$ cat src/rtl/uart_rx_pkg.sv
// uart_rx_pkg: shared types and width helpers for the buffered UART receiver
package uart_rx_pkg;
    typedef enum logic [2:0] {IDLE, START, DATA, PARITY, STOP} rx_state_t;
    typedef struct packed {
        logic framing;
        logic parity;
        logic overrun;
    } rx_err_t;
    localparam int BIT_CNT_W = 4;
    function automatic int ptr_w(input int depth);
        return $clog2(depth);
    endfunction
    function automatic int lvl_w(input int depth);
        return $clog2(depth) + 1;
    endfunction
endpackage

$ cat src/rtl/sync_fifo_fwft.sv
// sync_fifo_fwft: show-ahead FIFO; a push while full is accepted only alongside a pop
module sync_fifo_fwft
    import uart_rx_pkg::*;
#(
    parameter int WIDTH = 8,
    parameter int DEPTH = 8
) (
    input  logic                     clk,
    input  logic                     rst_n,
    input  logic                     push,
    input  logic [WIDTH-1:0]         wdata,
    input  logic                     pop,
    output logic [WIDTH-1:0]         rdata,
    output logic                     full,
    output logic                     empty,
    output logic [lvl_w(DEPTH)-1:0]  level
);
    localparam int PW = ptr_w(DEPTH);
    localparam int LW = lvl_w(DEPTH);
    logic [WIDTH-1:0] mem [DEPTH];
    logic [PW-1:0] wp, rp;
    logic do_push, do_pop;
    assign empty   = level == '0;
    assign full    = level == LW'(DEPTH);
    assign do_pop  = pop && !empty;
    assign do_push = push && (!full || do_pop);
    assign rdata   = empty ? '0 : mem[rp];
    always_ff @(posedge clk)
        if (do_push) mem[wp] <= wdata;
    always_ff @(posedge clk or negedge rst_n) begin
        if (!rst_n) begin
            wp    <= '0;
            rp    <= '0;
            level <= '0;
        end else begin
            wp    <= wp + PW'(do_push);
            rp    <= rp + PW'(do_pop);
            level <= level + LW'(do_push) - LW'(do_pop);
        end
    end
endmodule

$ cat src/rtl/uart_rx_buffered.sv
// uart_rx_buffered: oversampling UART receiver with parity, sticky errors and an RX FIFO
module uart_rx_buffered
    import uart_rx_pkg::*;
#(
    parameter int DATA_BITS  = 8,
    parameter int OVERSAMPLE = 16,
    parameter int FIFO_DEPTH = 8,
    parameter int DIV_W      = 16
) (
    input  logic                          clk,
    input  logic                          rst_n,
    input  logic                          en,
    input  logic [DIV_W-1:0]              clk_divider,
    input  logic                          parity_en,
    input  logic                          parity_odd,
    input  logic                          sin,
    input  logic                          rd_en,
    input  logic                          clr_err,
    output logic [DATA_BITS-1:0]          rx_data,
    output logic                          rx_data_valid,
    output logic [$clog2(FIFO_DEPTH):0]   fifo_level,
    output logic                          receiver_busy,
    output logic                          err_framing,
    output logic                          err_parity,
    output logic                          err_overrun
);
    localparam int SW = $clog2(OVERSAMPLE);
    rx_state_t state;
    rx_err_t err, set;
    logic [2:0] sync;
    logic [DIV_W-1:0] cnt;
    logic [SW-1:0] s;
    logic [BIT_CNT_W-1:0] nb;
    logic [DATA_BITS-1:0] sh;
    logic s_in, fall, tick, mid, smp, bad, par_bad, done, full, empty;
    // sync[1] is the synchronised input, sync[2] its previous value for edge detect
    assign s_in = sync[1];
    assign fall = sync[2] && !sync[1];
    assign receiver_busy = state != IDLE;
    assign tick = en && receiver_busy && cnt == clk_divider;
    assign mid  = tick && s == SW'(OVERSAMPLE/2 - 1);
    assign smp  = tick && s == SW'(OVERSAMPLE - 1);
    assign set  = {state == STOP && smp && !s_in, done && par_bad, done && !bad && full && !rd_en};
    assign rx_data_valid = !empty;
    assign {err_framing, err_parity, err_overrun} = err;
    always_ff @(posedge clk or negedge rst_n)
        if (!rst_n) sync <= '1;
        else sync <= {sync[1:0], sin};
    always_ff @(posedge clk or negedge rst_n)
        if (!rst_n) cnt <= '0;
        else cnt <= (!tick && receiver_busy && en) ? cnt + 1'b1 : '0;
    always_ff @(posedge clk or negedge rst_n) begin
        if (!rst_n) begin
            state   <= IDLE;
            s       <= '0;
            nb      <= '0;
            sh      <= '0;
            bad     <= 1'b0;
            par_bad <= 1'b0;
            done    <= 1'b0;
        end else if (!en) begin
            state <= IDLE;
            done  <= 1'b0;
        end else begin
            done <= 1'b0;
            if (tick) s <= smp || mid && state == START ? '0 : s + 1'b1;
            case (state)
                IDLE: if (fall) begin
                    state   <= START;
                    s       <= '0;
                    nb      <= '0;
                    bad     <= 1'b0;
                    par_bad <= 1'b0;
                end
                START: if (mid) state <= s_in ? IDLE : DATA;
                DATA: if (smp) begin
                    sh <= {s_in, sh[DATA_BITS-1:1]};
                    nb <= nb + 1'b1;
                    if (nb == BIT_CNT_W'(DATA_BITS - 1)) state <= parity_en ? PARITY : STOP;
                end
                PARITY: if (smp) begin
                    par_bad <= s_in != (^sh ^ parity_odd);
                    state   <= STOP;
                end
                STOP: if (smp) begin
                    bad   <= par_bad || !s_in;
                    done  <= 1'b1;
                    state <= IDLE;
                end
                default: state <= IDLE;
            endcase
        end
    end
    // a set event in the same cycle as clr_err wins
    always_ff @(posedge clk or negedge rst_n)
        if (!rst_n) err <= '0;
        else err <= (err & ~{3{clr_err}}) | set;
    sync_fifo_fwft #(.WIDTH(DATA_BITS), .DEPTH(FIFO_DEPTH)) u_fifo (
        .clk   (clk),
        .rst_n (rst_n),
        .push  (done && !bad),
        .wdata (sh),
        .pop   (rd_en),
        .rdata (rx_data),
        .full  (full),
        .empty (empty),
        .level (fifo_level)
    );
endmodule

$ cat config.mk
export PLATFORM = asap7
export DESIGN_NAME = uart_rx_buffered
export DESIGN_NICKNAME = d
export VERILOG_FILES = /design/src/rtl/uart_rx_pkg.sv /design/src/rtl/sync_fifo_fwft.sv /design/src/rtl/uart_rx_buffered.sv
export SDC_FILE = /design/constraint.sdc
export NUM_CORES = 1
export LEC_CHECK = 0
export BUFFER_PORTS_ARGS = -buffer_cell BUFx4_ASAP7_75t_R
export CORE_ASPECT_RATIO = 0.75
export CORE_MARGIN = 1.2
export CORE_UTILIZATION = 45
export CORNER = BC
export DETAILED_ROUTE_END_ITERATION = 7
export GPL_TIMING_DRIVEN = 0
export PLACE_DENSITY = 0.67
export SETUP_SLACK_MARGIN = 15.0
export SLEW_MARGIN = 40
export SYNTH_ARGS = -nofsm -noshare
export SYNTH_HDL_FRONTEND = slang
export SYNTH_SLANG_ARGS = --single-unit
$ cat constraint.sdc
# times in ps, capacitances in fF
create_clock -name clk -period 330 [get_ports clk]
set_clock_uncertainty 5 [all_clocks]
set_input_delay 33 -clock clk [delete_from_list [all_inputs] [get_ports clk]]
set_output_delay 33 -clock clk [all_outputs]
set_load 5 [all_outputs]
* After elaboration in Yosys (flattened, before gate mapping)
Memory sizes are Yosys's and may differ from the RTL's.
Cells that the tools add are included.
** Word-level totals
- Register bits after elaboration :: 54
- Bits in writable memories :: 64
- Bits of input ports :: 24
- Word-level logic and storage cells :: 113
- Memories :: 1
** Memory list
- u_fifo.mem :: depth 8, width 8, read ports 1, clocked after Yosys merged registers in 0, write ports 1, RTL line sync_fifo_fwft.sv:20 : logic [WIDTH-1:0] mem [DEPTH];
** Operators by class
- Add/subtract/negate cells :: 7
- Eq/ne operators :: 20
- Mux-type cells :: 29
- Bitwise gates (word level) :: 4
- Reductions and logical operators :: 37
** Operators with widths (count)
- $mux 3 :: 8
- $mux 4 :: 6
- $ne 3x3->1 const B :: 6
- $add 16x1->16 const B :: 1
- $eq 16x16->1 :: 1
- $logic_and 1x1->1 :: 16
- $mux 16 :: 1
- $pmux 3 s5 :: 1
- $reduce_and 4->1 :: 3
- $add 4x1->4 const B :: 2
- $eq 4x3->1 const B :: 2
- $eq 4x4->1 const B :: 2
- $mux 1 :: 8
- $mux 8 :: 1
- $ne 2x2->1 const B :: 4
- $pmux 4 s2 :: 1
- $reduce_xor 8->1 :: 1
- $add 3x1->3 :: 2
- $eq 3x2->1 const B :: 2
- $logic_not 1->1 :: 6
- $reduce_and 6->1 :: 1
- $reduce_bool 2->1 :: 3
- $add 4x1->4 :: 1
- $logic_not 4->1 :: 1
- 14 further kinds :: 17

* Depth between registers and ports, before layout
Gate-level depths: netlist of the first run.
- Depth after elaboration :: 10
- Mapped depth :: 9

* Cells and area by module
From an unflattened synthesis of the first run, not the netlist that was laid out.
** Unflattened totals
- Cells, all modules :: 664
- Area, all modules :: 92.175 µm²
** By module, submodules not included
- sync_fifo_fwft :: instances 1, cells an instance 412, area an instance 54.500 µm², sequential area each 22.453 µm²
- uart_rx_buffered :: instances 1, cells an instance 252, area an instance 37.675 µm², sequential area each 16.680 µm²

* Worst setup path after synthesis of the first run
Ideal clock, no wire load.
- Kind :: reg-to-reg
- Start point :: register cnt[0]
- End point :: register cnt[14]
- Setup time :: 14.6 ps
- Data arrival time :: 258.1 ps
- Setup slack :: 52.3 ps
- Stages on the path, launching flop included :: 8
- Buffers on the path :: 0
- Clock period less this slack :: 277.7 ps
- Cell sequence :: DFFASRHQNx1 -> OR5x1 -> OR5x1 -> OR3x2 -> OR3x2 -> OR2x6 -> XOR2x2 -> AND2x2
** On the way
- Longest elaborated chain between the ends :: 6
- Elaborated cells on any way between the ends :: 7
** RTL lines
- start: declaration :: RTL line uart_rx_buffered.sv:31 : logic [DIV_W-1:0] cnt;
- start signal: assignment :: RTL line uart_rx_buffered.sv:51 : else cnt <= (!tick && receiver_busy && en) ? cnt + 1'b1 : '0;
- branches (longest 5 deep; another with $add 16x1->16)
- $mux 16 * :: RTL line uart_rx_buffered.sv:51
Every way passes the cells marked *.
A chain may end at the register's enable or synchronous reset.

* Final worst setup path of the first run
- Start point :: register u_fifo.rp[0]
- End point :: output port rx_data[0]
** On the way
- Longest elaborated chain between the ends :: 2
** RTL lines
- start: declaration :: RTL line sync_fifo_fwft.sv:21 : logic [PW-1:0] wp, rp;
- start signal: assignment :: RTL line sync_fifo_fwft.sv:37 : rp <= rp + PW'(do_pop);
- $mem_v2 8x8
- $mux 8 :: RTL line sync_fifo_fwft.sv:27 : assign rdata = empty ? '0 : mem[rp];
- end: declaration :: RTL line uart_rx_buffered.sv:19 : output logic [DATA_BITS-1:0] rx_data,
No other way between the ends.

==> results of run 1 <==
-- timing repair --
action | 4_1_cts | 5_1_grt
hold buffers | 10 | 1
gates resized for setup | 0 | 1
setup endpoints to repair | 0 | 4
hold endpoints to repair | 58 | 1
-- kinds of logic after synthesis --
family | Yosys count | share of synthesized area (%)
XOR/XNOR | 39 | 7.01
AND/OR/NAND/NOR | 247 | 25.1
other | 1 | 0.0491
flip-flops | 118 | 43.9
buffers and inverters | 100 | 6.21
adder cells (fa/ha/maj) | 1 | 0.229
AO/OA/AOI/OAI | 141 | 17.5
-- synthesized netlist by cell type (21+ instances only) --
| cell | instances |
|---|---|
| BUFx2 | 40 |
| OA21x2 | 36 |
| NAND2x1 | 81 |
| XOR2x2 | 21 |
| AND3x1 | 54 |
| OR3x1 | 28 |
| DFFHQNx1 | 64 |
| AOI21x1 | 45 |
| INVx1 | 60 |
| OA211x2 | 33 |
| AND2x2 | 42 |
| DFFASRHQNx1 | 54 |
-- worst paths after layout --
path,endpoint,depth (start not counted),start,slack [ps]
max in group asynchronous,sh[5],4,rst_n,258
setup reg to reg,cnt[14],7,cnt[0],37
setup / recovery,rx_data[0],7,u_fifo.rp[0],28
hold / removal,s[1],3,rst_n,5
hold reg to reg,sync[1],1,sync[0],27
min in group clk,sync[0],4,sin,6
-- worst register-to-register path: cells and delay by family (launching register included) --
family	cells	stage delay, ps
and+or+nand+nor	6	193
xor gates and xnor gates	1	26
DFF	1	57
-- power by group --
part	internal (mW)	switching [mW]	leakage (nW)
Clock	0.431	0.233	5.03
Sequential	0.490	0.0241	14.7
Combinational	0.331	0.351	47.3
Total	1.25	0.608	67.1
-- state kept, by name, indices dropped and copies added (netlist names) --
signal / count
err_framing: 1
done: 1
err_overrun: 1
cnt: 16
u_fifo.wp: 3
par_bad: 1
err_parity: 1
bad: 1
sh: 8
u_fifo.level: 4
sync: 3
u_fifo.mem: 64
state: 3
s: 4
nb: 4
u_fifo.rp: 3
-- per-layer routing --
layer | GRT usage [%] | vias up | wire length, um
M5 | 2.31 | 0 | 51
M2 | 21.2 | 3458 | 758
M7 | 0 | - | 0
M6 | 0 | 0 | 0
M4 | 2.10 | 52 | 167
M3 | 15.3 | 352 | 845
M1 | - | 2359 | -
-- area by class of cell --
type | count | area share (%)
multi-input combinational | 428 | 42.6
sequential | 118 | 37.5
clock buffer | 27 | 4.89
timing repair buffer | 51 | 4.68
buffer | 40 | 2.81
inverter | 60 | 2.51
tap | 88 | 2.46
tie | 54 | 2.26
clock inverter | 5 | 0.349
-- per-stage QoR --
step	utilization, %	std cells	cell area [um2]	total power, mW
after floorplan	-	700	91.5	1.04
after global placement	51.0	828	98.1	1.20
after detailed placement	51.0	828	98.1	1.20
after CTS	54.2	870	104	1.86
after global routing	54.3	871	104	1.91
final	54.3	871	104	1.86
==> reports/metrics.yaml, run 1 <==
run_status:
  outcome: "finished clean"
final_layout:
  area.growth.synth_to_final_pct: 17.1
  multi_input_area_um2: 44.5
  drive_gt1_share_pct: 36.7
  final_cell_mix: "81 x NAND2x1, 64 x DFFHQNx1, 60 x INVx1"
  antenna_cells: 0
  layout_commonest_cell: "NAND2x1"
  layout.nets: 795
  n_fill_cell: 1016
  seq_area_um2: 39.1
sta:
  finalWorstSetupSlack_ps: 27.8
  tightest_slew_ps: 87.9
  min_period_over_period_pct: 91.6
  fmax_mhz: 3310
  period_minus_slack_ps: 302
  hold_violations: 0
  setup_viol: 0
  relSlewSlack_pct: 72.5
  slew_violations: 0
  rsz0062_at_grt: "no"
  fin_tns_setup_ps: 0
  whs_ps: 5.28
yosys:
  synth-warning-count: 1
  synth_top_area_share_pct: 23.0
  syn_area_per_cell_um2: 0.138
  ys_ff_latch: 118
  yosysSeqAreaShare_pct: 43.9
  synth-async-reset-ratio_pct: 45.8
  synth_top_cell_by_area: "DFFASRHQNx1"
  synth_area_um2: 89.2
  ys.flop_type: "DFFHQNx1"
  syn_inst: 647
  ys_types: 33
  synth_area_leaders: "DFFASRHQNx1 23%, DFFHQNx1 21%, NAND2x1 7.9%, AOI21x1 5.9%, AND3x1 5.3%"
routing:
  routed_wl_mm: 1.82
  wl_per_cell_um: 2.09
  drtIter0Drc: 146
  vias: 6221
  ant_nets: 0
  drtPass1Iterations: 3
  viasPerCell: 7.14
  drc: 0
worst_setup_path:
  slowest_delay_ps: 44
  worstPathArrival_ps: 264
  slowest_stage: "DFFASRHQNx1"
  start_kind: "flop"
  crit_buf_inv: 3
  cp-end-kind: "output pin"
  path_max_fanout: 10
  cp_cell_sequence: "BUFx2, BUFx3, NAND2x1, OA211x2, OR3x1, AND3x1, BUFx4"
  crit_type: "reg2out"
  cp_top_family: "buffers and inverters"
  required_ps: 292
floorplanning:
  rows: 44
  core_area_um2: 192
  die_w_um: 18.7
  start_util_pct: 46.3
  die_h_um: 14.6
  ios: 41
  die_area_um2: 272
placed_design:
  dp_hpwl_mm: 1.32
  io_buffer_count: 40
  globalplace.congestion: 0.555
  place_ws_ps: 39.4
cts:
  clock-sinks: 118
  cts_buffers: 17
  clk_latency_ps: 63
  htree_num_levels: 4
  cts_tree: "built"
  path_clk_slew_ps: 11
  cts_setup_buffers: 0
  cts_buffer_depth: 2
  cts-root-buf: "BUFx4"
power_and_ir_drop:
  p_per_area_nw_per_um2: 17800
  total_leakage_power_nw: 67.1
  ir_drop_v: 0.00854
flow_run:
  cap_viol_max_count: 0
global_routing:
  grt_pass1_vias: 5776
  grt_pass1_wl_mm: 2.87
  grt.total_usage_pct: 8.35
  grt_overflow: 0
  grt_max_degree: 45
min_path:
  hold_class: "in2async"
Note: power is estimated with default switching activity, not from simulation.
==> run 2, diff against run 1 <==
BUFFER_PORTS_ARGS = not set   (was -buffer_cell BUFx4_ASAP7_75t_R)
DONT_BUFFER_PORTS = 1   (was not set)
PLACE_DENSITY = 0.65   (was 0.67)
==> run 2 against run 1 <==
- core utilization is 1.1 points lower
- die area stayed put
- critical path depth is 1 lower
- critical path type unchanged
- critical endpoint is now rx_data[1]
==> reports/metrics.yaml, run 2 (synthesized netlist as in run 1, its figures left out) <==
final_layout:
  largest_registers: "u_fifo.mem: 64 flops, cnt: 16 flops, sh: 8 flops"  # unchanged
  layout.nets: 769  # was 795
  layout_commonest_cell: "NAND2x1"  # unchanged
  drive_gt1_share_pct: 34.5  # was 36.7%
  antenna_cells: 0  # unchanged
  final_cell_mix: "81 x NAND2x1, 67 x BUFx2, 64 x DFFHQNx1, 60 x INVx1"  # was 81 x NAND2x1, 64 x DFFHQNx1, 60 x INVx1
  largest_reg_flops: 64  # unchanged
  stdcell_count: 845  # was 871
  top_register: "u_fifo.mem"  # unchanged
  area.growth.synth_to_final_pct: 14.7  # was 17.1%
routing:
  drc: 0  # unchanged
  viasPerCell: 7.20  # was 7.14
  ant_nets: 0  # unchanged
  drtPass1Iterations: 4  # was 3
  wl_per_cell_um: 2.10  # was 2.09 um
  drtIter0Drc: 115  # was 146
  vias: 6082  # was 6221
  routed_wl_mm: 1.77  # was 1.82 mm
cts:
  cts_buffer_depth: 2  # unchanged
  ctsResizeCount: 0  # unchanged
  clock-sinks: 118  # unchanged
  cts_tree: "built"  # unchanged
  path_clk_slew_ps: 11  # about the same
  cts_buffers: 17  # unchanged
  cts-root-buf: "BUFx4"  # unchanged
  clk_latency_ps: 62  # was 63 ps
  htree_num_levels: 4  # unchanged
worst_setup_path:
  crit_type: "reg2out"  # unchanged
  r2r-start: "cnt[0]"  # unchanged
  path_max_fanout: 10  # unchanged
  cpMostUsedCell: "BUFx2"
  r2r_slack_ps: 37  # about the same
  worstPathArrival_ps: 259  # was 264 ps
  reg2reg_depth: 7  # unchanged
  crit_end: "rx_data[1]"  # was rx_data[0]
  slowest_stage: "DFFASRHQNx1"  # unchanged
  start_kind: "flop"  # unchanged
  cp_top_family: "buffers and inverters"  # unchanged
  required_ps: 292  # about the same
  slowest_delay_ps: 44  # about the same
  crit_buf_inv: 2  # was 3
  cp.depth: 6  # was 7
  r2r_end: "cnt[14]"  # unchanged
  cp_cell_sequence: "BUFx2, BUFx2, NAND2x1, OA211x2, OR3x1, AND3x1"  # was BUFx2, BUFx3, NAND2x1, OA211x2, OR3x1, AND3x1, BUFx4
  cp-end-kind: "output pin"  # unchanged
  crit_start: "u_fifo.rp[0]"  # unchanged
sta:
  fmax_mhz: 3360  # was 3310 MHz
  fin_tns_setup_ps: 0  # unchanged
  setup_viol: 0  # unchanged
  tightest_slew_ps: 72.8  # was 87.9 ps
  period_minus_slack_ps: 297  # was 302 ps
  hold_violations: 0  # unchanged
  slew_violations: 0  # unchanged
  rsz0062_at_grt: "no"  # unchanged
  relSlewSlack_pct: 77.3  # was 72.5%
  min_period_over_period_pct: 90.1  # was 91.6%
global_routing:
  grt_pass1_wl_mm: 2.76  # was 2.87 mm
  grt_max_degree: 55  # was 45
  grt_pass1_vias: 5406  # was 5776
  grt_overflow: 0  # unchanged
  grt.total_usage_pct: 8.07  # was 8.35%
floorplanning:
  ios: 41  # unchanged
  core_area_um2: 192  # unchanged
  die_w_um: 18.7  # unchanged
  start_util_pct: 46.3  # unchanged
  die_h_um: 14.6  # unchanged
  die_area_um2: 272  # unchanged
  rows: 44  # unchanged
power_and_ir_drop:
  total_leakage_power_nw: 65.5  # was 67.1 nW
  p_per_area_nw_per_um2: 17900  # was 17800 nW/um2
  ir_drop_v: 0.0109  # was 0.00854 V
min_path:
  hold_path_depth: 3
  hold_class: "in2reg"  # was in2async
run_status:
  outcome: "finished clean"  # unchanged
placed_design:
  io_buffer_count: 0  # was 40
  placedCellCount: 788  # was 828
  dp_hpwl_mm: 1.30  # was 1.32 mm
  globalplace.congestion: 0.558  # was 0.555
flow_run:
  cap_viol_max_count: 0  # unchanged
==> run 2: cell types whose count changed in the layout (fill, tap and decap cells not counted) <==
cell,previous run,this run
BUFx24,1,3
BUFx2,51,67
BUFx16f,0,1
BUFx4,41,1
BUFx4f,3,2
BUFx12f,0,1
BUFx3,3,0
BUFx12,3,2
INVx3,5,4
==> run 2: per-stage QoR <==
| stage | power, mW | worst slack, ps | hold slack (ps) | cell area [um2] | utilization (%) |
|---|---|---|---|---|---|
| detailed placement | 1.11 | 39.3 | 12.3 | 94.1 | 48.9 |
| finish | 1.83 | 32.7 | 3.47 | 102 | 53.1 |
| global placement | 1.10 | 42.4 | 13.0 | 94.1 | 48.9 |
| CTS | 1.83 | 32.2 | 0.205 | 101 | 52.6 |
| global route | 1.87 | 24.0 | 1.45 | 102 | 53.1 |
| floorplan | 1.04 | 52.3 | 2.21 | 91.5 | - |
==> run 2: layout make-up <==
type	instances	area, um2
fill	982	90.2
multi-input combinational	428	44.5
sequential	118	39.1
clock buffer	28	5.67
buffer	40	2.92
inverter	60	2.62
tap	88	2.57
tie	54	2.36
timing repair buffer	25	2.26
clock inverter	4	0.292
==> run 2: worst min path at each step <==
stage	from	end	slack [ps]
finish	en	s[2]	3
global route	en	s[2]	1
CTS	rd_en	u_fifo.level[3]	0.2
detailed placement	rst_n	state[2]	12
global placement	rst_n	state[2]	13
floorplan	rst_n	sync[0]	2
==> run 2: worst reg2reg max path: stages (launching register included) <==
cell and delay (ps):
DFFASRHQNx1 57, OR5x1 49, OR5x1 45, OR3x2 32, OR3x2 30, OR2x6 22
XOR2x2 26, AND2x2 14
==> run 2: metal layers <==
metal	track usage, %	share of wire (%)	wire [um]
M5	1.98	2.6	46
M2	20.3	43	754
M7	0	0	0
M3	14.6	46	820
M6	0	0	0
M4	2.74	8.6	152
==> run 2: repair_timing <==
item,CTS,global route
endpoints found under the hold margin,73,36
hold buffers,16,7
endpoints found under the setup margin,0,0
setup buffers,0,0
==> run 2: where the power goes <==
part	leakage [nW]	switching, mW	total (mW)	internal, mW
registers	14.7	0.0236	0.513	0.490
clock network	5.58	0.231	0.714	0.483
logic	45.2	0.346	0.602	0.256
total	65.5	0.601	1.83	1.23
==> run 3, diff against run 2 <==
RECOVER_POWER = 50   (was not set)
==> run 3 against run 2 <==
- core utilization fell by 0.23 points
- highest routed layer unchanged
- combinational power barely moved
- sequential power barely moved
- final cell count did not move
- global-route usage did not move
- critical endpoint is now rx_data[2]
- total power barely moved
- critical path depth did not move
==> reports/metrics.yaml, run 3 (synthesized netlist as in run 1, its figures left out) <==
cts:
  ctsResizeCount: 0  # unchanged
  clock-sinks: 118  # unchanged
  cts-root-buf: "BUFx4"  # unchanged
  cts_buffers: 17  # unchanged
  cts_buffer_depth: 2  # unchanged
  htree_num_levels: 4  # unchanged
  cts_tree: "built"  # unchanged
  path_clk_slew_ps: 11  # about the same
  clk_latency_ps: 62  # about the same
final_layout:
  stdcell_count: 845  # unchanged
  antenna_cells: 0  # unchanged
  largest_reg_flops: 64  # unchanged
  area.growth.synth_to_final_pct: 14.2  # was 14.7%
  largest_registers: "u_fifo.mem: 64 flops, cnt: 16 flops, sh: 8 flops"  # unchanged
  layout_commonest_cell: "NAND2x1"  # unchanged
  fin_area_um2: 102  # about the same
  top_register: "u_fifo.mem"  # unchanged
  drive_gt1_share_pct: 34.5  # unchanged
  layout.nets: 769  # unchanged
  final_cell_mix: "81 x NAND2x1, 69 x BUFx2, 64 x DFFHQNx1, 60 x INVx1"  # was 81 x NAND2x1, 67 x BUFx2, 64 x DFFHQNx1, 60 x INVx1
floorplanning:
  start_util_pct: 46.3  # unchanged
  ios: 41  # unchanged
  die_w_um: 18.7  # unchanged
  rows: 44  # unchanged
  die_h_um: 14.6  # unchanged
  core_area_um2: 192  # unchanged
  die_area_um2: 272  # unchanged
placed_design:
  place_ws_ps: 39.3  # unchanged
  dpl_cell_area_um2: 94.1  # unchanged
  placedCellCount: 788  # unchanged
  io_buffer_count: 0  # unchanged
  dp_hpwl_mm: 1.30  # unchanged
  globalplace.congestion: 0.558  # unchanged
routing:
  wl_per_cell_um: 2.10  # about the same
  ant_nets: 0  # unchanged
  vias: 6128  # was 6082
  wl_m3_um: 816  # was 820 um
  drtIter0Drc: 107  # was 115
  routed_wl_mm: 1.78  # was 1.77 mm
  drc: 0  # unchanged
  drtPass1Iterations: 4  # unchanged
  viasPerCell: 7.25  # was 7.20
  top_layer_used: "M5"  # unchanged
  wl_m2_um: 754  # unchanged
  wl_m4_um: 155  # was 152 um
sta:
  min_period_over_period_pct: 90.1  # about the same
  setup_viol: 0  # unchanged
  hold_violations: 0  # unchanged
  period_minus_slack_ps: 297  # about the same
  rsz0062_at_grt: "no"  # unchanged
  slew_violations: 0  # unchanged
  tightest_slew_ps: 76.9  # was 72.8 ps
  finalWorstSetupSlack_ps: 32.6  # was 32.7 ps
  fmax_mhz: 3360  # about the same
  relSlewSlack_pct: 76.0  # was 77.3%
  fin_tns_setup_ps: 0  # unchanged
worst_setup_path:
  worstPathArrival_ps: 259  # about the same
  r2r_end: "cnt[14]"  # unchanged
  r2r-start: "cnt[0]"  # unchanged
  start_kind: "flop"  # unchanged
  cp-end-kind: "output pin"  # unchanged
  crit_type: "reg2out"  # unchanged
  reg2reg_depth: 7  # unchanged
  crit_end: "rx_data[2]"  # was rx_data[1]
  path_max_fanout: 10  # unchanged
  r2r_slack_ps: 37  # about the same
  required_ps: 292  # about the same
  crit_start: "u_fifo.rp[0]"  # unchanged
global_routing:
  grt_overflow: 0  # unchanged
  grt_max_degree: 55  # unchanged
  grt_pass1_wl_mm: 2.76  # unchanged
  grt_pass1_vias: 5406  # unchanged
  grt.total_usage_pct: 8.07  # unchanged
min_path:
  hold_class: "in2reg"  # unchanged
power_and_ir_drop:
  total_leakage_power_nw: 65.0  # was 65.5 nW
  ir_drop_v: 0.0109  # about the same
  p_per_area_nw_per_um2: 17900  # about the same
flow_run:
  cap_viol_max_count: 0  # unchanged
run_status:
  outcome: "finished clean"  # unchanged
-- run 3: changes by cell type in the layout (fill, tap and decap cells not counted) --
| cell | before | now |
|---|---|---|
| BUFx2 | 67 | 69 |
| BUFx12f | 1 | 0 |
| BUFx16f | 1 | 0 |
-- run 3: routing by layer --
layer	up-vias	global-route usage (%)
M1	2307	-
M2	3427	20.3
M3	343	14.6
M4	51	2.74
M5	0	1.98
M6	0	0
M7	-	0
-- run 3: worst min-delay path by stage --
stage	start	end	depth (start not counted)
final	en	s[2]	3
after global routing	en	s[2]	3
after CTS	rd_en	u_fifo.level[3]	3
after detailed placement	rst_n	state[2]	0
after global placement	rst_n	state[2]	0
after floorplan	rst_n	sync[0]	0
-- run 3: worst max-delay path, stage by stage (launching register included) --
cell	delay (ps)
DFFASRHQNx1	44
BUFx2	31
BUFx2	36
NAND2x1	8
OA211x2	28
OR3x1	24
AND3x1	26
-- run 3: report_power, final --
| group | switching [mW] | internal, mW | total, mW |
|---|---|---|---|
| Combinational | 0.347 | 0.254 | 0.601 |
| Clock | 0.231 | 0.483 | 0.714 |
| Sequential | 0.0237 | 0.490 | 0.513 |
| Total | 0.602 | 1.23 | 1.83 |
-- run 3: what timing repair did --
action	CTS	global route
endpoints found under the hold margin	73	36
setup buffers	0	0
hold buffers	16	7
-- run 3: area by class of cell --
cell class / instances / area, um2
buffer: 40 / 2.92
clock buffer: 28 / 5.67
clock inverter: 4 / 0.292
fill: 986 / 90.6
inverter: 60 / 2.62
multi-input combinational: 428 / 44.5
sequential: 118 / 39.1
tap: 88 / 2.57
tie: 54 / 2.36
timing repair buffer: 25 / 1.82
-- run 3: per-stage QoR --
| stage | power, mW | hold WS (ps) | utilization, % |
|---|---|---|---|
| finish | 1.83 | 3.50 | 52.9 |
| global placement | 1.10 | 13.0 | 48.9 |
| detailed placement | 1.11 | 12.3 | 48.9 |
| global route | 1.87 | 1.45 | 52.9 |
| floorplan | 1.04 | 2.21 | - |
| CTS | 1.83 | 0.205 | 52.6 |
